This design was run with a modified .lib file in place of the original IHP SG13G2 PDK's. Gate delays, capacitances and power were changed (see the excerpt below), so these are not the results of the original IHP SG13G2. The PDK's .lef, .gds and wire RC files are unchanged.

### src/rtl/mono_fifo_arbiter_pkg.sv
// Shared definitions for the mono FIFO arbiter.
//   state_t     : arbiter FSM states
//   WORD_W      : data word width
//   OBUF_DEPTH  : depth of the merged output buffer
//   wrap_add    : (base + off) modulo n, for small n (off <= n, base < n)
package mono_fifo_arbiter_pkg;

  localparam int unsigned WORD_W     = 32;
  localparam int unsigned OBUF_DEPTH = 2;

  typedef enum logic [1:0] {
    IDLE = 2'd0,
    ARB  = 2'd1,
    XFER = 2'd2
  } state_t;

  function automatic logic [2:0] wrap_add(input logic [2:0] base,
                                          input int unsigned off,
                                          input int unsigned n);
    int unsigned s;
    s = {29'd0, base} + off;
    if (s >= n) s = s - n;
    return s[2:0];
  endfunction

endpackage

### src/rtl/mono_fifo_arbiter_obuf.sv
// Two-entry first-word-fall-through output buffer.
//   clk, rst   : clock, async active-high reset
//   push       : write push_data this cycle (ignored when full without a pop)
//   push_data  : word to write
//   pop        : consume the head word (ignored when empty)
//   count      : number of stored words (0..2)
//   empty      : count == 0
//   data       : head word, valid while empty is low
module mono_fifo_arbiter_obuf
  import mono_fifo_arbiter_pkg::*;
(
  input  logic              clk,
  input  logic              rst,
  input  logic              push,
  input  logic [WORD_W-1:0] push_data,
  input  logic              pop,
  output logic [1:0]        count,
  output logic              empty,
  output logic [WORD_W-1:0] data
);

  logic [WORD_W-1:0] mem [OBUF_DEPTH];
  logic              pop_ok;
  logic              push_ok;

  assign pop_ok  = pop && (count != 2'd0);
  assign push_ok = push && ((count < 2'(OBUF_DEPTH)) || pop_ok);
  assign empty   = (count == 2'd0);
  assign data    = mem[0];

  // mem[0] is always the head; a pop shifts mem[1] down.
  always_ff @(posedge clk or posedge rst) begin
    if (rst) begin
      for (int unsigned i = 0; i < OBUF_DEPTH; i++) mem[i] <= '0;
      count <= '0;
    end else begin
      case ({push_ok, pop_ok})
        2'b10: begin
          if (count == 2'd0) mem[0] <= push_data;
          else               mem[1] <= push_data;
          count <= count + 2'd1;
        end
        2'b01: begin
          mem[0] <= mem[1];
          count  <= count - 2'd1;
        end
        2'b11: begin
          if (count == 2'd1) begin
            mem[0] <= push_data;
          end else begin
            mem[0] <= mem[1];
            mem[1] <= push_data;
          end
        end
        default: ;
      endcase
    end
  end

endmodule

### src/rtl/mono_fifo_arbiter.sv
// Round-robin merger of N_INPUTS first-word-fall-through FIFO ports into a
// single FWFT output stream, taking up to MAX_BURST words per grant.
//   BUS_CLK, BUS_RST : clock, async active-high reset
//   IN_EMPTY/IN_DATA : per-port upstream empty flag and head word (32 bits each)
//   IN_READ          : per-port pop strobe, only the granted bit ever rises
//   OUT_READ         : downstream pop strobe
//   OUT_EMPTY/OUT_DATA : merged output flag and head word
//   GRANT            : currently granted port index
//   BUSY             : FSM is not IDLE
module mono_fifo_arbiter
  import mono_fifo_arbiter_pkg::*;
#(
  parameter int unsigned N_INPUTS  = 4,
  parameter int unsigned MAX_BURST = 16
) (
  input  logic                       BUS_CLK,
  input  logic                       BUS_RST,
  input  logic [N_INPUTS-1:0]        IN_EMPTY,
  input  logic [WORD_W*N_INPUTS-1:0] IN_DATA,
  output logic [N_INPUTS-1:0]        IN_READ,
  input  logic                       OUT_READ,
  output logic                       OUT_EMPTY,
  output logic [WORD_W-1:0]          OUT_DATA,
  output logic [2:0]                 GRANT,
  output logic                       BUSY
);

  state_t            state, state_nx;
  logic [2:0]        grant_nx;
  logic [7:0]        burst_cnt, burst_nx;
  logic              grant_empty;
  logic [WORD_W-1:0] grant_data;
  logic              found;
  logic [2:0]        found_idx;
  logic [1:0]        ob_count;
  logic              space;
  logic              rd;

  // Granted-port mux.
  always_comb begin
    grant_empty = 1'b1;
    grant_data  = '0;
    for (int unsigned i = 0; i < N_INPUTS; i++) begin
      if (GRANT == 3'(i)) begin
        grant_empty = IN_EMPTY[i];
        grant_data  = IN_DATA[WORD_W*i +: WORD_W];
      end
    end
  end

  // Search GRANT+1 .. GRANT+N_INPUTS (mod N_INPUTS); the current grant is last.
  always_comb begin
    found     = 1'b0;
    found_idx = GRANT;
    for (int unsigned off = 1; off <= N_INPUTS; off++) begin
      for (int unsigned j = 0; j < N_INPUTS; j++) begin
        if (!found && !IN_EMPTY[j] && (3'(j) == wrap_add(GRANT, off, N_INPUTS))) begin
          found     = 1'b1;
          found_idx = 3'(j);
        end
      end
    end
  end

  // A full buffer still has room when the downstream pops in the same cycle.
  assign space = (ob_count < 2'(OBUF_DEPTH)) || OUT_READ;
  assign rd    = (state == XFER) && !grant_empty && space &&
                 (burst_cnt < 8'(MAX_BURST));

  always_comb begin
    IN_READ = '0;
    for (int unsigned j = 0; j < N_INPUTS; j++)
      IN_READ[j] = rd && (GRANT == 3'(j));
  end

  always_comb begin
    state_nx = state;
    grant_nx = GRANT;
    burst_nx = burst_cnt;
    case (state)
      IDLE: if (IN_EMPTY != '1) state_nx = ARB;
      ARB: begin
        if (found) begin
          grant_nx = found_idx;
          burst_nx = '0;
          state_nx = XFER;
        end else begin
          state_nx = IDLE;
        end
      end
      XFER: begin
        if (rd) burst_nx = burst_cnt + 8'd1;
        if (burst_nx == 8'(MAX_BURST))  state_nx = ARB;
        else if (!rd && grant_empty)    state_nx = ARB;
      end
      default: state_nx = IDLE;
    endcase
  end

  always_ff @(posedge BUS_CLK or posedge BUS_RST) begin
    if (BUS_RST) begin
      state     <= IDLE;
      GRANT     <= 3'(N_INPUTS - 1);
      burst_cnt <= '0;
    end else begin
      state     <= state_nx;
      GRANT     <= grant_nx;
      burst_cnt <= burst_nx;
    end
  end

  assign BUSY = (state != IDLE);

  mono_fifo_arbiter_obuf u_obuf (
    .clk       (BUS_CLK),
    .rst       (BUS_RST),
    .push      (rd),
    .push_data (grant_data),
    .pop       (OUT_READ),
    .count     (ob_count),
    .empty     (OUT_EMPTY),
    .data      (OUT_DATA)
  );

endmodule

### config.mk
export PLATFORM = ihp-sg13g2
export DESIGN_NAME = mono_fifo_arbiter
export DESIGN_NICKNAME = d
export VERILOG_FILES = /design/src/rtl/mono_fifo_arbiter_pkg.sv /design/src/rtl/mono_fifo_arbiter_obuf.sv /design/src/rtl/mono_fifo_arbiter.sv
export SDC_FILE = /design/constraint.sdc
export NUM_CORES = 1
export LEC_CHECK = 0
export ABC_AREA = 1
export BUFFER_PORTS_ARGS = -buffer_cell sg13g2_buf_2
export CAP_MARGIN = 20
export CORE_ASPECT_RATIO = 1.2
export CORE_MARGIN = 30
export CORE_UTILIZATION = 52
export DETAILED_ROUTE_END_ITERATION = 10
export LIB_FILES = /design/modified/sg13g2_stdcell_typ_1p20V_25C.lib
export PLACE_DENSITY = 0.9
export SLEW_MARGIN = 20
export SYNTH_ARGS = -nofsm -noshare
export SYNTH_HDL_FRONTEND = slang
export SYNTH_SLANG_ARGS = --single-unit
### constraint.sdc
create_clock -name BUS_CLK -period 1.6 [get_ports BUS_CLK]
set_clock_uncertainty 0.15 [all_clocks]
set_input_delay 0.16 -clock BUS_CLK [delete_from_list [all_inputs] [get_ports BUS_CLK]]
set_output_delay 0.16 -clock BUS_CLK [all_outputs]
set_load 0.01 [all_outputs]
### ihp-sg13g2_excerpts/config.mk
# Some lines of ihp-sg13g2/config.mk
# A value set with ?= is a default, which the design's own settings replace.
export DONT_USE_CELLS += \
sg13g2_lgcp_1 \
sg13g2_sighold \
sg13g2_slgcp_1 \
sg13g2_dfrbp_2
export IO_PLACER_V ?= Metal2
export IO_PLACER_H ?= Metal3
export MIN_ROUTING_LAYER    ?= Metal2
export MAX_ROUTING_LAYER    ?= Metal5
### ihp-sg13g2_excerpts/tech.lef
# Some lines of ihp-sg13g2/lef/sg13g2_tech.lef
LAYER Metal1
  TYPE ROUTING ;
  DIRECTION HORIZONTAL ;
  PITCH 0.42 ;
  WIDTH 0.16 ;
END Metal1
LAYER Metal2
  TYPE ROUTING ;
  DIRECTION VERTICAL ;
  PITCH 0.48 ;
  WIDTH 0.20 ;
END Metal2
LAYER Metal3
  TYPE ROUTING ;
  DIRECTION HORIZONTAL ;
  PITCH 0.42 ;
  WIDTH 0.20 ;
END Metal3
LAYER Metal4
  TYPE ROUTING ;
  DIRECTION VERTICAL ;
  PITCH 0.48 ;
  WIDTH 0.20 ;
END Metal4
LAYER Metal5
  TYPE ROUTING ;
  DIRECTION HORIZONTAL ;
  PITCH 0.42 ;
  WIDTH 0.20 ;
END Metal5
# Some lines of ihp-sg13g2/lef/sg13g2_stdcell.lef
SITE CoreSite
  CLASS CORE ;
  SIZE 0.48 BY 3.78 ;
END CoreSite
### ihp-sg13g2_excerpts/setRC.tcl
# Some lines of ihp-sg13g2/setRC.tcl
# Resistance in kohm and capacitance in pF, per um of wire. Final timing uses extracted values instead.
set_layer_rc -layer Metal2 -resistance 2.53519E-03 -capacitance 1.69121E-04
set_layer_rc -layer Metal3 -resistance 1.54329E-03 -capacitance 1.82832E-04
set_layer_rc -layer Metal4 -resistance 6.31424E-04 -capacitance 1.66454E-04
set_layer_rc -layer Metal5 -resistance 6.84051E-04 -capacitance 8.57431E-05
set_wire_rc -signal -resistance 2.07259E-03 -capacitance 1.73072E-04
set_wire_rc -clock -resistance 2.48603E-03 -capacitance 1.44812E-04
### ihp-sg13g2_excerpts/modified/cells.lib
/* modified .lib: these are not the original PDK's values */
/* Excerpt of the modified library that the flow read. Cells: for some kinds of gate, the type with
   the most total area after synthesis (run 1). It also covers part of the worst setup path after
   layout (run 1). Some of that path's arcs have their delay table, with only the index points near
   the path's slews and loads. The other tables are samples, cut to their first index points.
   Everything else is left out. */
/* /design/modified/sg13g2_stdcell_typ_1p20V_25C.lib (modified) */
library (sg13g2_stdcell_typ_1p20V_25C) {
  delay_model : table_lookup;
  capacitive_load_unit (1,pf);
  leakage_power_unit : "1pW";
  time_unit : "1ns";
  voltage_unit : "1V";
  input_threshold_pct_fall : 50;
  input_threshold_pct_rise : 50;
  nom_voltage : 1.2;
  output_threshold_pct_fall : 50;
  output_threshold_pct_rise : 50;
  slew_lower_threshold_pct_fall : 20;
  slew_lower_threshold_pct_rise : 20;
  slew_upper_threshold_pct_fall : 80;
  slew_upper_threshold_pct_rise : 80;
  power_lut_template (POWER_7x7ds1) {
    variable_1 : input_transition_time;
    variable_2 : total_output_net_capacitance;
  }
  lu_table_template (TIMING_DELAY_7x7ds1) {
    variable_1 : input_net_transition;
    variable_2 : total_output_net_capacitance;
  }
  power_lut_template (passive_POWER_7x1ds1) {
    variable_1 : input_transition_time;
  }
  cell (sg13g2_a22oi_1) {
    area : 10.8486;
    cell_leakage_power : 208.298;
    pin (Y) {
      direction : "output";
      function : "!((A1*A2)+(B1*B2))";
      timing () {
        related_pin : "A1";
        timing_sense : negative_unate;
        timing_type : combinational;
        cell_rise (TIMING_DELAY_7x7ds1) {
          index_1 ("0.0186, 0.0966, 0.174");
          index_2 ("0.001, 0.0234, 0.039");
          values ( \
            "0.0584013, 0.200394, 0.2978", \
            "0.0885902, 0.236364, 0.334174", \
            "0.106543, 0.266305, 0.364989" \
          );
        }
      }
      internal_power () {
        related_pin : "B2";
        rise_power (POWER_7x7ds1) {
          index_1 ("0.0186, 0.0966");
          index_2 ("0.001, 0.0234");
          values ( \
            "0.00419729, 0.00459363", \
            "0.00376776, 0.00422686" \
          );
        }
      }
    }
    pin (A1) {
      direction : "input";
      capacitance : 0.00316568;
      rise_capacitance : 0.00314218;
      fall_capacitance : 0.00318918;
    }
    pin (A2) {
      direction : "input";
      capacitance : 0.0031576;
      rise_capacitance : 0.00321;
      fall_capacitance : 0.00310522;
    }
    pin (B1) {
      direction : "input";
      capacitance : 0.00309863;
      rise_capacitance : 0.00323855;
      fall_capacitance : 0.00295871;
    }
    pin (B2) {
      direction : "input";
      capacitance : 0.0030757;
      rise_capacitance : 0.00314037;
      fall_capacitance : 0.00301104;
    }
  }
  cell (sg13g2_and2_1) {
    area : 9.072;
    cell_leakage_power : 225.68;
    pin (X) {
      direction : "output";
      function : "(A*B)";
      timing () {
        related_pin : "A";
        timing_sense : positive_unate;
        timing_type : combinational;
        cell_rise (TIMING_DELAY_7x7ds1) {
          index_1 ("0.0186, 0.0966, 0.174");
          index_2 ("0.001, 0.0234");
          values ( \
            "0.0722643, 0.147239", \
            "0.107351, 0.183387", \
            "0.130376, 0.207313" \
          );
        }
      }
    }
    pin (A) {
      direction : "input";
      capacitance : 0.00310192;
      rise_capacitance : 0.00310413;
      fall_capacitance : 0.0030997;
    }
    pin (B) {
      direction : "input";
      capacitance : 0.00309407;
      rise_capacitance : 0.00315919;
      fall_capacitance : 0.00302894;
    }
  }
  cell (sg13g2_buf_1) {
    area : 7.2576;
    cell_leakage_power : 179.817;
    pin (X) {
      direction : "output";
      function : "A";
      timing () {
        related_pin : "A";
        timing_sense : positive_unate;
        timing_type : combinational;
        cell_rise (TIMING_DELAY_7x7ds1) {
          index_1 ("0.0186, 0.0966");
          index_2 ("0.0234, 0.039, 0.0648");
          values ( \
            "0.0726485, 0.100101, 0.145416", \
            "0.0940136, 0.121511, 0.166755" \
          );
        }
      }
    }
    pin (A) {
      direction : "input";
      capacitance : 0.00215022;
      rise_capacitance : 0.00217809;
      fall_capacitance : 0.00212235;
    }
  }
  cell (sg13g2_dfrbpq_1) {
    area : 48.9888;
    cell_leakage_power : 949.56;
    pin (Q) {
      direction : "output";
      function : "IQ";
      timing () {
        related_pin : "CLK";
        timing_sense : non_unate;
        timing_type : rising_edge;
        cell_rise (TIMING_DELAY_7x7ds1) {
          index_1 ("0.0186, 0.0966");
          index_2 ("0.0234, 0.039, 0.0648, 0.108");
          values ( \
            "0.157305, 0.188059, 0.239087, 0.323962", \
            "0.184388, 0.215225, 0.265999, 0.35093" \
          );
        }
      }
    }
    pin (CLK) {
      direction : "input";
      capacitance : 0.00279738;
      rise_capacitance : 0.00299904;
      fall_capacitance : 0.0025621;
      internal_power () {
        rise_power (passive_POWER_7x1ds1) {
          index_1 ("0.0186, 0.0966, 0.174");
          values ( \
            "0.0173435, 0.016737, 0.0167784" \
          );
        }
      }
    }
    pin (D) {
      direction : "input";
      capacitance : 0.00143382;
      rise_capacitance : 0.00142363;
      fall_capacitance : 0.00144402;
    }
    pin (RESET_B) {
      direction : "input";
      capacitance : 0.00513753;
      rise_capacitance : 0.00514756;
      fall_capacitance : 0.00512916;
    }
    ff (IQ,IQN) {
      clear : "RESET_B'";
      clocked_on : "CLK";
      next_state : "D";
    }
  }
  cell (sg13g2_inv_1) {
    area : 5.4432;
    cell_leakage_power : 71.8236;
    pin (Y) {
      direction : "output";
      function : "!(A)";
    }
    pin (A) {
      direction : "input";
      capacitance : 0.00421515;
      rise_capacitance : 0.00429122;
      fall_capacitance : 0.00413909;
    }
  }
  cell (sg13g2_inv_4) {
    area : 10.8864;
    pin (Y) {
      direction : "output";
      function : "!(A)";
      timing () {
        related_pin : "A";
        timing_sense : negative_unate;
        timing_type : combinational;
        cell_fall (TIMING_DELAY_7x7ds1) {
          index_1 ("0.0186, 0.0966, 0.174");
          index_2 ("0.001, 0.0936, 0.156");
          values ( \
            "0.0125237, 0.055528, 0.0823461", \
            "0.0246248, 0.0906113, 0.119786", \
            "0.0307491, 0.116753, 0.151203" \
          );
        }
      }
    }
    pin (A) {
      direction : "input";
      capacitance : 0.016495;
      rise_capacitance : 0.0167908;
      fall_capacitance : 0.0161991;
    }
  }
  cell (sg13g2_mux2_1) {
    area : 18.144;
    cell_leakage_power : 216.778;
    pin (X) {
      direction : "output";
      function : "(!S*A0)+(S*A1)";
      timing () {
        related_pin : "A0";
        timing_sense : positive_unate;
        timing_type : combinational;
        cell_rise (TIMING_DELAY_7x7ds1) {
          index_1 ("0.0186, 0.0966, 0.174");
          index_2 ("0.001, 0.0234");
          values ( \
            "0.0521009, 0.0986729", \
            "0.0755211, 0.122313", \
            "0.0914583, 0.138839" \
          );
        }
      }
    }
    pin (A0) {
      direction : "input";
      capacitance : 0.00350349;
      rise_capacitance : 0.00355699;
      fall_capacitance : 0.00344998;
    }
    pin (A1) {
      direction : "input";
      capacitance : 0.00363461;
      rise_capacitance : 0.00368789;
      fall_capacitance : 0.00358132;
    }
    pin (S) {
      direction : "input";
      capacitance : 0.00636339;
      rise_capacitance : 0.0064217;
      fall_capacitance : 0.00630508;
    }
  }
  cell (sg13g2_nand2_1) {
    area : 7.2576;
    cell_leakage_power : 119.431;
    pin (Y) {
      direction : "output";
      function : "!(A*B)";
      internal_power () {
        related_pin : "B";
        rise_power (POWER_7x7ds1) {
          index_1 ("0.0186, 0.0966");
          index_2 ("0.001, 0.0234, 0.039");
          values ( \
            "0.00316495, 0.00340433, 0.00336428", \
            "0.00291743, 0.00318346, 0.00319189" \
          );
        }
      }
    }
    pin (A) {
      direction : "input";
      capacitance : 0.00369399;
      rise_capacitance : 0.00374738;
      fall_capacitance : 0.0036406;
    }
    pin (B) {
      direction : "input";
      capacitance : 0.00381199;
      rise_capacitance : 0.00396292;
      fall_capacitance : 0.00366106;
    }
  }
  cell (sg13g2_nand3_1) {
    area : 9.072;
    pin (Y) {
      direction : "output";
      function : "!(A*B*C)";
      timing () {
        related_pin : "A";
        timing_sense : negative_unate;
        timing_type : combinational;
        cell_fall (TIMING_DELAY_7x7ds1) {
          index_1 ("0.0186, 0.0966, 0.174");
          index_2 ("0.001, 0.0234");
          values ( \
            "0.0294328, 0.120763", \
            "0.0465118, 0.145444", \
            "0.0573742, 0.16906" \
          );
        }
      }
    }
    pin (A) {
      direction : "input";
      capacitance : 0.00368611;
      rise_capacitance : 0.00373215;
      fall_capacitance : 0.00364006;
    }
    pin (B) {
      direction : "input";
      capacitance : 0.00385215;
      rise_capacitance : 0.00398708;
      fall_capacitance : 0.00371721;
    }
    pin (C) {
      direction : "input";
      capacitance : 0.00381334;
      rise_capacitance : 0.00396832;
      fall_capacitance : 0.00365836;
    }
  }
  cell (sg13g2_nor2_1) {
    area : 7.2576;
    cell_leakage_power : 72.9727;
    pin (Y) {
      direction : "output";
      function : "!(A+B)";
    }
    pin (A) {
      direction : "input";
      capacitance : 0.003588;
      rise_capacitance : 0.00355437;
      fall_capacitance : 0.00362163;
    }
    pin (B) {
      direction : "input";
      capacitance : 0.00344449;
      rise_capacitance : 0.00353147;
      fall_capacitance : 0.0033575;
    }
  }
  cell (sg13g2_nor2_2) {
    area : 10.8864;
    pin (Y) {
      direction : "output";
      function : "!(A+B)";
      timing () {
        related_pin : "B";
        timing_sense : negative_unate;
        timing_type : combinational;
        cell_rise (TIMING_DELAY_7x7ds1) {
          index_1 ("0.0186, 0.0966");
          index_2 ("0.001, 0.0234, 0.039");
          values ( \
            "0.0195684, 0.0625698, 0.0913342", \
            "0.0324985, 0.0839425, 0.113353" \
          );
        }
        cell_fall (TIMING_DELAY_7x7ds1) {
          index_1 ("0.0966, 0.174");
          index_2 ("0.001, 0.0234");
          values ( \
            "0.024339, 0.0548414", \
            "0.0306065, 0.0711043" \
          );
        }
      }
    }
    pin (A) {
      direction : "input";
      capacitance : 0.00684792;
      rise_capacitance : 0.00679397;
      fall_capacitance : 0.00690187;
    }
    pin (B) {
      direction : "input";
      capacitance : 0.0066131;
      rise_capacitance : 0.00678632;
      fall_capacitance : 0.00643986;
    }
  }
  cell (sg13g2_o21ai_1) {
    area : 9.072;
    cell_leakage_power : 132.972;
    pin (Y) {
      direction : "output";
      function : "!((A1+A2)*B1)";
      timing () {
        related_pin : "A1";
        timing_sense : negative_unate;
        timing_type : combinational;
        cell_rise (TIMING_DELAY_7x7ds1) {
          index_1 ("0.0186, 0.0966");
          index_2 ("0.001, 0.0234, 0.039");
          values ( \
            "0.0528048, 0.176665, 0.261477", \
            "0.0753252, 0.202265, 0.287301" \
          );
        }
      }
    }
    pin (A1) {
      direction : "input";
      capacitance : 0.00418072;
      rise_capacitance : 0.00429558;
      fall_capacitance : 0.00406586;
    }
    pin (A2) {
      direction : "input";
      capacitance : 0.00414234;
      rise_capacitance : 0.00437415;
      fall_capacitance : 0.00391054;
    }
    pin (B1) {
      direction : "input";
      capacitance : 0.00397994;
      rise_capacitance : 0.00409153;
      fall_capacitance : 0.00386835;
    }
  }
  cell (sg13g2_or2_1) {
    area : 9.072;
    cell_leakage_power : 124.087;
    pin (X) {
      direction : "output";
      function : "(A+B)";
      timing () {
        related_pin : "A";
        timing_sense : positive_unate;
        timing_type : combinational;
        cell_rise (TIMING_DELAY_7x7ds1) {
          index_1 ("0.0186, 0.0966");
          index_2 ("0.001, 0.0234");
          values ( \
            "0.042275, 0.0917557", \
            "0.0701478, 0.120021" \
          );
        }
      }
    }
    pin (A) {
      direction : "input";
      capacitance : 0.00323406;
      rise_capacitance : 0.00322168;
      fall_capacitance : 0.00324643;
    }
    pin (B) {
      direction : "input";
      capacitance : 0.00300923;
      rise_capacitance : 0.00307714;
      fall_capacitance : 0.0029413;
    }
  }
  cell (sg13g2_tielo) {
    area : 7.2576;
    cell_leakage_power : 104.126;
    pin (L_LO) {
      direction : "output";
      function : "0";
    }
  }
  cell (sg13g2_xor2_1) {
    area : 14.5152;
    cell_leakage_power : 251.351;
    pin (X) {
      direction : "output";
      function : "(A^B)";
      timing () {
        related_pin : "A";
        timing_sense : non_unate;
        timing_type : combinational;
        cell_rise (TIMING_DELAY_7x7ds1) {
          index_1 ("0.0186, 0.0966");
          index_2 ("0.001, 0.0234");
          values ( \
            "0.0522663, 0.169694", \
            "0.0777322, 0.199153" \
          );
        }
      }
    }
    pin (A) {
      direction : "input";
      capacitance : 0.0075263;
      rise_capacitance : 0.00761588;
      fall_capacitance : 0.00743671;
    }
    pin (B) {
      direction : "input";
      capacitance : 0.00672765;
      rise_capacitance : 0.00683397;
      fall_capacitance : 0.00662133;
    }
  }
}
# results with the modified .lib
==> Word-level counts from Yosys, hierarchy flattened <==
Cells that the tools add are included.
{ "word_totals": {"ff_bits": 79, "output_inout_bits": 41, "wordCells": 195} }
{ "classes": {"add_sub_neg": 11, "magnitude_cmp": 6, "n_eq_ne": 29, "muxes": 60, "reduce_logical": 83} }
{ "ops": {"columns": ["operator", "count"], "rows": [
  ["$mux 32", 8],
  ["$pmux 32 s3", 1],
  ["$pmux 32 s2", 1],
  ["$mux 3", 20],
  ["$logic_and 1x1->1", 41],
  ["$eq 2x3->1 const A", 8],
  ["$mux 8", 3],
  ["$logic_not 1->1", 21],
  ["$mux 1", 20],
  ["$ge 4x3->1 const B", 4],
  ["$pmux 8 s2", 1],
  ["$reduce_bool 16->1", 1],
  ["$logic_not 3->1", 5],
  ["$eq 1x3->1 const A", 4],
  ["$sub 3x3->3 const B", 4],
  ["$ne 2x2->1 const B", 5],
  ["$reduce_bool 2->1", 5],
  ["$add 3x2->4 const B", 2],
  ["$add 8x1->8 const B", 1],
  ["$eq 8x5->1 const B", 1],
  ["$lt 8x5->1 const B", 1],
  ["$mux 2", 4],
  ["$eq 2x1->1 const B", 3],
  ["$eq 2x2->1 const B", 3],
  ["other kinds (16)", 22]
]} }

==> Logic depth before layout (Yosys ltp) <==
Gate-level depths: netlist (run 1).
{ "logic_depth": {"word_depth": 68, "ltp_mapped": 17, "depth_no_buf": 16} }

==> Hierarchy <==
A second synthesis (run 1) with hierarchy kept.
{ "unflattened": {"cells_unflattened": 708, "hier_area_um2": 9149.4} }
{ "by_module_without_submodules": {"columns": ["module", "n_inst", "cells_per_inst", "area_per_inst_um2", "seq_area_each_um2"], "rows": [
  ["mono_fifo_arbiter_obuf", 1, 437, 6288.7, 3233.3],
  ["mono_fifo_arbiter", 1, 271, 2860.7, 587.9]
]} }

==> Least setup slack after synthesis (run 1) <==
No wires, ideal clock.
{ "synth_path": {"kind": "register to register", "startpoint": "reg GRANT[1]", "endpoint": "reg GRANT[1]", "arrival_time_ns": 0.863, "required_time_ns": 1.368, "path_slack_ns": 0.505, "stages_incl_launch_ff": 16, "n_path_buf": 1, "path_cell_list": "dfrbpq_1 > buf_16 > inv_8 > nand2_2 > nor2_2 > nor2_2 > nand3_1 > nor3_2 > nand2_2 > nor2_2 > nor2b_2 > nand3_1 > nand2_2 > inv_4 > nand2_2 > nand2_2"} }
{ "synth_between": {"elab_chain_cells": 67, "word_cells_on_any_way": 111, "cone_classes": "add/sub: 8; order compare: 4; eq/ne: 12; mux: 35; reduce/logical: 52"} }
{ "synth_rtl": {"columns": ["item", "line_no", "text"], "rows": [
  ["start: declaration", "mono_fifo_arbiter.sv:24", "output logic [2:0] GRANT,"],
  ["start signal: assignment", "mono_fifo_arbiter.sv:103", "GRANT <= 3'(N_INPUTS - 1);"],
  ["start signal: assignment", "mono_fifo_arbiter.sv:107", "GRANT <= grant_nx;"],
  ["$add 3x1->4", "mono_fifo_arbiter_pkg.sv:21", "s = {29'd0, base} + off;"],
  ["$ge 4x3->1 / $sub 3x3->3 (equally long branches)", "mono_fifo_arbiter_pkg.sv:22", "if (s >= n) s = s - n;"],
  ["$mux 3", "mono_fifo_arbiter_pkg.sv:22", null],
  ["$logic_not 3->1", "mono_fifo_arbiter.sv:57", "if (!found && !IN_EMPTY[j] && (3'(j) == wrap_add(GRANT, off, N_INPUTS))) begin"],
  ["$logic_and 1x1->1", "mono_fifo_arbiter.sv:57", null],
  ["$mux 1", "mono_fifo_arbiter.sv:57", null],
  ["$logic_not 1->1", "mono_fifo_arbiter.sv:57", null],
  ["$logic_and 1x1->1 (2 in series)", "mono_fifo_arbiter.sv:57", null],
  ["[... 48 more ...]", null, null],
  ["$mux 1", "mono_fifo_arbiter.sv:57", null],
  ["$logic_not 1->1", "mono_fifo_arbiter.sv:57", null],
  ["$logic_and 1x1->1 (2 in series)", "mono_fifo_arbiter.sv:57", null],
  ["$mux 1", "mono_fifo_arbiter.sv:57", null],
  ["$logic_not 1->1", "mono_fifo_arbiter.sv:57", null],
  ["$logic_and 1x1->1 (2 in series)", "mono_fifo_arbiter.sv:57", null],
  ["$reduce_bool 16->1 (no line) / $mux 1 (equally long branches)", null, null],
  ["$reduce_and 3->1 (no line)", null, null]
]} }
Several ways; a longest one is shown, not always the timed one.
A chain may end at the register's enable or synchronous reset.

==> Final worst setup path (run 1) <==
{ "layout_path": {"startpoint": "reg GRANT[1]", "endpoint": "reg GRANT[0]"} }
Same word-level chain as after synthesis.

==> Cells and area after synthesis (run 1), for the excerpt's cell types <==
{ "synth_cells_by_type": {"columns": ["lib_cell", "count", "total_area_um2"], "rows": [
  ["dfrbpq_1", 78, 3821.1],
  ["a22oi_1", 73, 791.9],
  ["nand2_1", 104, 754.8],
  ["nor2_1", 59, 428.2],
  ["buf_1", 57, 413.7],
  ["inv_1", 70, 381.0],
  ["o21ai_1", 35, 317.5],
  ["nand3_1", 13, 117.9],
  ["nor2_2", 8, 87.1],
  ["xor2_1", 2, 29.0],
  ["inv_4", 2, 21.8],
  ["mux2_1", 1, 18.1],
  ["and2_1", 1, 9.1],
  ["or2_1", 1, 9.1],
  ["tielo", 1, 7.3],
  ["types not in the excerpt (16)", 114, 1184.8],
  ["all cells", 619, 8392.5]
]} }

==> Worst setup path after layout (run 1), arc by arc <==
With extracted wires. A load is pins plus wire; the timer also models wire resistance, so a delay can differ from the table's value at that load.
{ "layout_path_start": {"kind": "register to register", "launch_clk_at_ns": 0.1907} }
{ "layout_arcs": {"columns": ["lib_cell", "arc", "edges", "input_wire_delay_ns", "input_slew_ns", "load_pF", "cell_delay_ns"], "rows": [
  ["dfrbpq_1", "CLK to Q", "rise to rise", 0.0000, 0.0174, 0.0639, 0.2364],
  ["inv_8", "A to Y", "rise to fall", 0.0010, 0.1866, 0.0264, 0.0425],
  ["nand2_2", "A to Y", "fall to rise", 0.0004, 0.0309, 0.0618, 0.0755],
  ["nor2_2", "B to Y", "rise to fall", 0.0012, 0.0983, 0.0119, 0.0393],
  ["nor2_2", "B to Y", "fall to rise", 0.0001, 0.0254, 0.0145, 0.0470],
  ["nand3_1", "A to Y", "rise to fall", 0.0001, 0.0477, 0.0189, 0.1110],
  ["nor3_2", "C to Y", "fall to rise", 0.0002, 0.1175, 0.0236, 0.1136],
  ["nand2_2", "A to Y", "rise to fall", 0.0005, 0.1163, 0.0075, 0.0468],
  ["nor2_2", "B to Y", "fall to rise", 0.0001, 0.0336, 0.0040, 0.0281],
  ["nor2b_2", "B_N to Y", "rise to rise", 0.0000, 0.0232, 0.0146, 0.0761],
  ["nand3_1", "A to Y", "rise to fall", 0.0002, 0.0500, 0.0139, 0.0907],
  ["nand2_2", "A to Y", "fall to rise", 0.0002, 0.0912, 0.0378, 0.0727],
  ["buf_1", "A to X", "rise to rise", 0.0001, 0.0653, 0.0270, 0.0916],
  ["inv_4", "A to Y", "rise to fall", 0.0003, 0.0731, 0.0298, 0.0392],
  ["nor2_2", "B to Y", "fall to rise", 0.0000, 0.0286, 0.0075, 0.0341],
  ["nor2_1", "A to Y", "rise to fall", 0.0001, 0.0363, 0.0072, 0.0293]
]} }
{ "layout_capture": {"arrival_time_ns": 1.3692, "required_time_ns": 1.5598, "path_slack_ns": 0.1906} }

# results with the modified .lib
==> results of run 1 <==
## worst max-delay path: cells and delay by family, from the launching register on
kind,cells,cell delay (ns)
buf+inv,3,0.17
flops,1,0.24
simple gates,12,0.77
## Yosys cell counts
| cell | count |
|---|---|
| sg13g2_nor2_1 | 59 |
| sg13g2_nor2b_1 | 19 |
| sg13g2_buf_4 | 1 |
| sg13g2_nor3_1 | 9 |
| sg13g2_inv_1 | 70 |
| sg13g2_a22oi_1 | 73 |
| sg13g2_buf_2 | 8 |
| sg13g2_nand2_2 | 10 |
| sg13g2_and2_1 | 1 |
| sg13g2_a21oi_1 | 46 |
| sg13g2_nor4_1 | 2 |
| sg13g2_inv_2 | 4 |
| sg13g2_nand3_1 | 13 |
| sg13g2_nor3_2 | 2 |
| sg13g2_nand2b_1 | 1 |
| sg13g2_mux2_1 | 1 |
| sg13g2_a221oi_1 | 6 |
| sg13g2_buf_16 | 1 |
| sg13g2_nand2_1 | 104 |
| sg13g2_nor2_2 | 8 |
| sg13g2_dfrbpq_1 | 78 |
| sg13g2_or2_1 | 1 |
| sg13g2_o21ai_1 | 35 |
| sg13g2_nand2b_2 | 1 |
| sg13g2_inv_8 | 1 |
| sg13g2_xor2_1 | 2 |
| sg13g2_buf_8 | 2 |
| sg13g2_nor2b_2 | 1 |
| sg13g2_buf_1 | 57 |
| sg13g2_inv_4 | 2 |
| sg13g2_tielo | 1 |
## final cells by class
class,count,area [µm²],area share (%)
tie cells,1,7.26,0.0707
clock buffers,19,410,4.00
flip-flops and latches,78,3820,37.2
multi-input cells,394,3520,34.3
inverters,77,450,4.39
repair buffers,235,2050,20.0
## logic make-up (layout without fill, tap and decap cells)
kind of cell | count (synthesis) | count (layout)
AND/OR/NAND/NOR | 231 | 231
AO/OA/AOI/OAI | 160 | 160
buffers and inverters | 146 | 331
flip-flops | 78 | 78
XOR/XNOR | 2 | 2
other | 1 | 1
multiplexers | 1 | 1
## per-stage QoR
| step | std cells | hold slack, ns |
|---|---|---|
| 6_report | 804 | 0.0298 |
| 5_1_grt | 804 | 0.0198 |
| 4_1_cts | 804 | 0.0233 |
| 3_5_place_dp | 785 | 0.0340 |
| 3_3_place_gp | 785 | 0.0311 |
| 2_1_floorplan | 619 | 0.0252 |
## sequential cells by signal, indices dropped and copies added, names as in the netlist
signal,cells
GRANT,2
burst_cnt,8
state,2
u_obuf.count,2
u_obuf.data,32
u_obuf.mem,32
## where the power goes
group / switching [W] / total, W / internal, W
clock network: 0.000478 / 0.00143 / 0.000954
logic: 0.00230 / 0.00423 / 0.00194
registers: 0.000377 / 0.00648 / 0.00610
total: 0.00315 / 0.0121 / 0.00899
## path summary, 6_finish.rpt
| kind | start | end | slack (ns) | cells past startpoint |
|---|---|---|---|---|
| hold / removal | BUS_RST | state[1] | 0.03 | 2 |
| hold reg to reg | burst_cnt[7] | burst_cnt[7] | 0.04 | 1 |
| setup / recovery | GRANT[1] | GRANT[0] | 0.19 | 15 |
| min in group BUS_CLK | burst_cnt[7] | burst_cnt[7] | 0.04 | 1 |
| max in group asynchronous | BUS_RST | u_obuf.data[15] | 0.89 | 5 |
| setup reg to reg | GRANT[1] | GRANT[0] | 0.19 | 15 |
## routing by layer
| layer | vias up | routed length (µm) | track usage, % |
|---|---|---|---|
| Metal1 | 2450 | - | - |
| Metal2 | 2255 | 10700 | 20.2 |
| Metal3 | 172 | 10800 | 14.1 |
| Metal4 | 4 | 903 | 0.154 |
| Metal5 | - | 6 | 0 |
==> metrics list, run 1 <==
- Counting flops and latches in the post-synthesis netlist gives 78.
- At the worst endpoint, the arrival time is 1.37 ns.
* Highest-count cells in the layout ignoring fill and taps: 181 x sg13g2_buf_2, 104 x sg13g2_nand2_1, 78 x sg13g2_dfrbpq_1, 73 x sg13g2_a22oi_1, 70 x sg13g2_inv_1
* Detailed Route Iter0 Violations: 376
- Hold violation count in the final report: 0
- For this design the ratio of total power to cell area is 1180 nW/µm².
- Wires add up to 22400 µm.
* Worst slew slack as a fraction of its limit: 88.1%
- Entering global routing, the biggest net connects 17 pins.
- The smallest clock period supported by the final layout is computed as 1.41 ns.
- Final layout net count: 939
* Fmax achieved: 0.710 GHz
* Drc violations: 0
- The number of gates resized after CTS was 0.
- Mapped Area: 8400 µm²
- Complex-gate fraction of the synthesized area: 19.2%
* Per-cell routed wire length: 27.9 µm
- Most common library cell in the layout ignoring fill and taps: sg13g2_buf_2
- Global-route usage over all layers: 8.44%
* Max-cap viol count: 0
* Sequential share of the synthesized area: 45.5%
- RSZ-0062 raised after global routing: false
- Summed over all instances, the cell type with the most area after synthesis is sg13g2_dfrbpq_1.
- Core area: 15700 µm²
* Diodes inserted: 0
* Well tap count: 0
- Basic-gate share of the synthesized area counting and, or, nand and nor cells: 22.2%
* Number of port buffers: 174
- Via-per-instance ratio: 6.07
* Critical Path Slowest Stage Cell: sg13g2_dfrbpq_1
- The congestion estimate from routability-driven global placement came to 0.649.
- Final Max Tran Viols: 0
* Instance count of the mapped netlist: 619
* Max IR drop VDD: 14.8 mV
* Kind of launch point of the worst setup path: flop
- Of the total synthesized cell area, the portion taken by XOR and XNOR cells is 0.346%.
- The setup path with the least slack is of type flop to flop.
- For the pin with the worst max-slew slack, the measured transition is 0.298 ns.
* Die Ht: 199 µm
* Remaining global-route overflow: 0
- Final setup violating endpoints: 0
- Post-Synthesis Net Count: 754
* Via count of the first global-routing pass: 4819
- Ranking of synthesized cells by area: sg13g2_dfrbpq_1 46%, sg13g2_a22oi_1 9.4%, sg13g2_nand2_1 9.0%
* Bufs on Longest Clock Path: 2
* Post-layout power: 0.0121 W
* Average size of a mapped cell: 13.6 µm²
- STA puts the critical path data required time at 1.56 ns.
- Setup Total Neg Slack: 0 ns
- Final design instance area without fill: 10300 µm²
- The worst setup path is captured at a flop.
- Leakage power: 708 nW
- Clock tree synthesis selected as its root buffer the cell sg13g2_buf_4.
- For the worst-skew pair, the clock arrives at the later sink with an insertion delay of 0.19 ns.
- Setup slack after layout: 0.191 ns
- Compared with the post-synthesis result, the final layout area differs by 22.2%.
- Once detailed placement completed, the half-perimeter wirelength came to 19100 µm.
- The floorplan has 36 rows.
- At the end of the flow the core is filled with cells to 65.2%.
- Clock-pin slew was measured on the worst setup and hold paths at 0.02 ns.
- Maximum fanout along the worst path: 8
- For this run, the number of Yosys warnings is 1.
* Cts-stage hold buffer count: 0
* Residual antenna-violating net count after detailed routing: 0
- The number of clock buffers added by TritonCTS is 17.
- Share of cell area taken by muxes after synthesis: 0.216%
- For this configuration, the core starts out at a cell density of 53.3%.
* Run status: complete, but fails checks
- After synthesis, the largest area contributor takes up 45.5% of total cell area.
- TritonCTS clock tree: done
* Violations in the final reports: max-fanout violations
* Number of top-level pins: 176
- Number of H-tree branching levels: 4
- The critical path goes through inv_8 -> nand2_2 -> nor2_2 -> nor2_2 -> nand3_1 -> nor3_2 -> nand2_2 -> nor2_2 -> nor2b_2 -> nand3_1 -> nand2_2 -> buf_1 -> inv_4 -> nor2_2 -> nor2_1.
* Vias: 4881
- The first global-routing pass estimated 33200 µm of wire.
* Die width: 176 µm
- The min-delay analysis places its worst path in the category input pin to asynchronous set/reset pin.
* Antenna violations before repair: 0
- After detailed placement, the total cell area comes to 9850 µm².
* Fraction of final layout cells sized beyond drive strength 1: 28.4%
* Number of iterations in the first detailed-routing pass: 4
* Post-CTS Repair Setup Buffers: 0
* Dominant combinational cell family by area after synthesis: simple AND/OR/NAND/NOR gates
- The synthesized netlist contains 31 unique library cells.
- The floorplan step defined a die boundary enclosing 35100 µm².
- In this design, the stage delay of the slowest critical-path cell is 0.24 ns.
- After filler insertion, the fill cell instance count of the layout stands at 780.
- By instance count, the cell type seen most on the critical path is sg13g2_nor2_2.
- Ratio of final minimum period to clock period: 88.1%
- Worst slack, placed: 0.224 ns
- The tree built by TritonCTS fans out to 78 sinks.
- The max-fanout violation count is 1.
No activity file was read; power rests on OpenSTA's default activity.
==> run 2, diff against run 1 <==
--- a/config.mk
+++ b/config.mk
@@ -5,13 +5,12 @@
 export SDC_FILE = /design/constraint.sdc
 export NUM_CORES = 1
 export LEC_CHECK = 0
-export ABC_AREA = 1
-export BUFFER_PORTS_ARGS = -buffer_cell sg13g2_buf_2
 export CAP_MARGIN = 20
 export CORE_ASPECT_RATIO = 1.2
 export CORE_MARGIN = 30
-export CORE_UTILIZATION = 52
+export CORE_UTILIZATION = 64
 export DETAILED_ROUTE_END_ITERATION = 10
+export DONT_BUFFER_PORTS = 1
 export LIB_FILES = /design/modified/sg13g2_stdcell_typ_1p20V_25C.lib
 export PLACE_DENSITY = 0.9
 export SLEW_MARGIN = 20
# results with the modified .lib
==> run 2 against run 1 <==
  * The run ends with negative hold slack, max-fanout violations unresolved
  * Maximum frequency increased by 1.1%
  * Largest power group unchanged
  * Synthesized cell count decreased by 5.0%
  * Final cell count decreased by 25%
  * First-iteration DRC count increased by 59%
  * Die area decreased by 2.5%
  * Worst hold slack got worse by 0.050 ns
==> metrics list, run 2 <==
* Most common library cell in the layout ignoring fill and taps: sg13g2_buf_1
- Total power per unit cell area: 1210 nW/µm²
- Proportion of power drawn by the clock network: 11.9%
- Final HPWL DP: 19800 µm
- Routability-driven placement finished with a final weighted congestion of 0.573.
* Kind of launch point of the worst setup path: flop
- Ranking of synthesized cells by area: sg13g2_dfrbpq_1 38%, sg13g2_mux4_1 12%, sg13g2_o21ai_1 6.9%
- The routed design has 24800 µm of wire.
- Net switching is 24.1% of the power.
- The number of different library cells used by synthesis comes to 34.
* Bufs on Longest Clock Path: 2
- The checks that failed: negative hold slack, max-fanout violations.
* R2R depth: 7
- Detailed Route Iter0 Violations: 598
- Clk root buf: sg13g2_buf_4
- Launch point of the critical path: GRANT[0]
- Summed over all nets, the switching power comes to 0.00297 W.
- Via-per-instance ratio: 8.25
* Setup Total Neg Slack: 0 ns
* Well tap count: 0
* Time the worst path needs with I/O delays and setup: 1.39 ns
- The kind of cell with the highest combined delay along the critical path is buffers and inverters.
* Cell type with the largest total area after synthesis: sg13g2_dfrbpq_1
- Metal2 is the most crowded layer.
* Die Ht: 197 µm
* Ratio of final minimum period to clock period: 87.1%
* Critical path arrival: 1.08 ns
- Combinational share of power: 33.6%
* Average size of a mapped cell: 16.9 µm²
- Synthesized flop and latch total: 78
- Leakage power: 672 nW
- Worst Setup Path Type: flop to primary output
- Worst Hold Slack: -0.0201 ns
* Remaining global-route overflow: 0
- Class of the worst hold path: input pin to flop
- Hold Crit Depth: 3
- Max IR drop VDD: 20.9 mV
* Worst-skew pair later-pin latency: 0.20 ns
- Most prevalent standard cell on the critical path: sg13g2_buf_1
- After detailed routing, the average wire length per cell comes to 41.2 µm.
- Number of H-tree branching levels: 4
- Post-CTS Repair Setup Buffers: 0
- Together, buffers and inverters on the worst path number 4.
- Required time reported for the critical path endpoint: 1.29 ns
- In this run the core area contains 36 standard-cell rows.
- Maximum fanout along the worst path: 8
* Vias: 4960
- Fill cells in the final layout number 699.
- The internal power of the cells totals 0.00935 W.
* Sum of routed wire segments on Metal2: 13100 µm
- Once layout is complete, the utilization of the core stands at 66.1%.
* Die area: 34200 µm²
* Worst slack, placed: 0.260 ns
- 0 antenna diodes ended up in the layout.
- Sequential share of the synthesized area: 38.4%
- In this run the critical register-to-register path is launched from GRANT[0].
- After layout, the worst setup slack is 0.207 ns.
* CTS sink count: 78
- In this run the number of cells on the critical path is 8.
- Core area: 15400 µm²
* Mapped Area: 9950 µm²
- The final number of max-transition violations is 0.
- The top cell types in the final layout, fill and taps aside, are 79 x sg13g2_buf_1, 78 x sg13g2_dfrbpq_1, 76 x sg13g2_o21ai_1, 69 x sg13g2_nand3_1, 43 x sg13g2_inv_1.
- The worst setup path is captured at a primary output.
* Routed length on Metal4: 1980 µm
- For this run, global-route usage on Metal2 was measured as 26.3%.
- Global-route usage over all layers: 9.53%
- The routed design uses 9700 µm of Metal3 wire.
* Global-route Metal3 utilization: 12.8%
- Cts-stage hold buffer count: 4
- Largest net degree at the start of global routing: 103
* Final layout net count: 736
- Max-fanout violation count: 1
- The startpoint identified for the worst hold timing path is OUT_READ.
- The count of nets left with antenna violations once routing finished came out at 0.
* Number of top-level pins: 176
- Global routing consumed, on the Metal4 layer, 0.714% of the routing resources.
- Critical Path Slowest Stage Cell: sg13g2_dfrbpq_1
* Delay of the slowest cell on the worst path: 0.14 ns
* Worst slew slack as a fraction of its limit: 87.7%
- TritonCTS built the clock tree.
- The first global-routing pass estimated 36600 µm of wire.
- Post-cts gate resize count: 0
- Across the run, the number of max-cap violations was 0.
* Hold violation count in the final report: 2
- CTS buffer count: 17
- The pre-antenna-repair detailed-routing pass consisted of 5 iterations.
- Die width: 174 µm
- Static timing analysis puts the maximum clock frequency at 0.718 GHz.
- Most used standard cell by instance count after synthesis: sg13g2_buf_1
* Post-Synthesis Net Count: 723
- In the final layout, the share of cells above drive strength 1 is 5.49%.
* Sequential group share of total power: 54.5%
- For the pin with the worst max-slew slack, the measured transition is 0.308 ns.
* Top cells by instance count after synthesis: 84 x sg13g2_buf_1, 78 x sg13g2_dfrbpq_1, 76 x sg13g2_o21ai_1
- Number of port buffers: 0
- The run finished, with violations left.
* Primary flip-flop cell chosen by synthesis mapping: sg13g2_dfrbpq_1
- For this run, the number of Yosys warnings is 1.
- The number of global-route vias before repair was 4716.
- Setup violations remaining at the end of the flow were counted as 0.
- Cells along the critical path: buf_1 -> mux2_1 -> nor3_1 -> o21ai_1 -> buf_1 -> buf_1 -> nor3_1 -> buf_2
- The initial antenna violation count was 0.
- Share of the synthesized area in the top cell type: 38.4%
- Clock input transition at the sequential cells of the worst setup and hold paths: 0.02 ns
- Initial cell density of the core: 64.6%
* Drc violations: 0
* Instance count of the mapped netlist: 588
- Synthesis-to-finish area growth: 2.35%
- Setup repair after global routing left no endpoint under its margin.
-- run 2: kinds of logic after synthesis --
| logic type | Yosys count | synth area share (%) |
|---|---|---|
| compound gates | 149 | 16.2 |
| simple gates | 150 | 15.1 |
| mux | 67 | 18.6 |
| flops | 78 | 38.4 |
| buf+inv | 142 | 11.5 |
| xor+xnor | 1 | 0.146 |
| other cells | 1 | 0.0729 |
-- run 2: through the flow --
stage	power, W	instances	cell area, µm²	hold slack (ns)
after floorplan	0.0102	588	9950	0.0615
after global placement	0.0107	578	9710	0.0713
after detailed placement	0.0108	578	9710	0.0742
after CTS	0.0123	601	10200	0.00742
after global routing	0.0128	601	10200	0.00300
final	0.0123	601	10200	-0.0201
-- run 2: final timing paths --
kind                              endpoint  slack (ns)
max                             IN_READ[2]        0.21
min                        u_obuf.count[0]       -0.02
max reg2reg                  u_obuf.mem[9]        0.23
min reg2reg                   burst_cnt[7]        0.08
max in group asynchronous  u_obuf.data[30]        0.95
min in group asynchronous         GRANT[0]        0.04
-- run 2: power groups by stage --
stage | Clock, W | Combinational [W] | Sequential [W]
floorplan | 0 | 0.00382 | 0.00639
global placement | 0 | 0.00393 | 0.00673
detailed placement | 0 | 0.00408 | 0.00676
CTS | 0.00147 | 0.00412 | 0.00675
global route | 0.00155 | 0.00442 | 0.00681
finish | 0.00146 | 0.00414 | 0.00672
-- run 2: layer usage --
metal	vias to the layer above	part of all wire (%)
Metal1	2289	-
Metal2	2333	53
Metal3	334	39
Metal4	4	8.0
Metal5	-	0.12
-- run 2: worst reg2reg max path, stage by stage, from the launching register on --
cell and delay, ns:
sg13g2_dfrbpq_1 0.14, sg13g2_buf_1 0.10, sg13g2_mux2_1 0.13, sg13g2_nor3_1 0.11, sg13g2_o21ai_1 0.09, sg13g2_a21o_1 0.28
sg13g2_buf_1 0.17, sg13g2_mux2_1 0.12
-- run 2: final cells by class --
cell class | instances | area (µm²) | area share, %
inverters | 43 | 234 | 2.30
clock buffers | 19 | 410 | 4.02
tie cells | 1 | 7.26 | 0.0712
repair buffers | 93 | 735 | 7.21
flip-flops and latches | 78 | 3820 | 37.5
multi-input cells | 367 | 4980 | 48.9
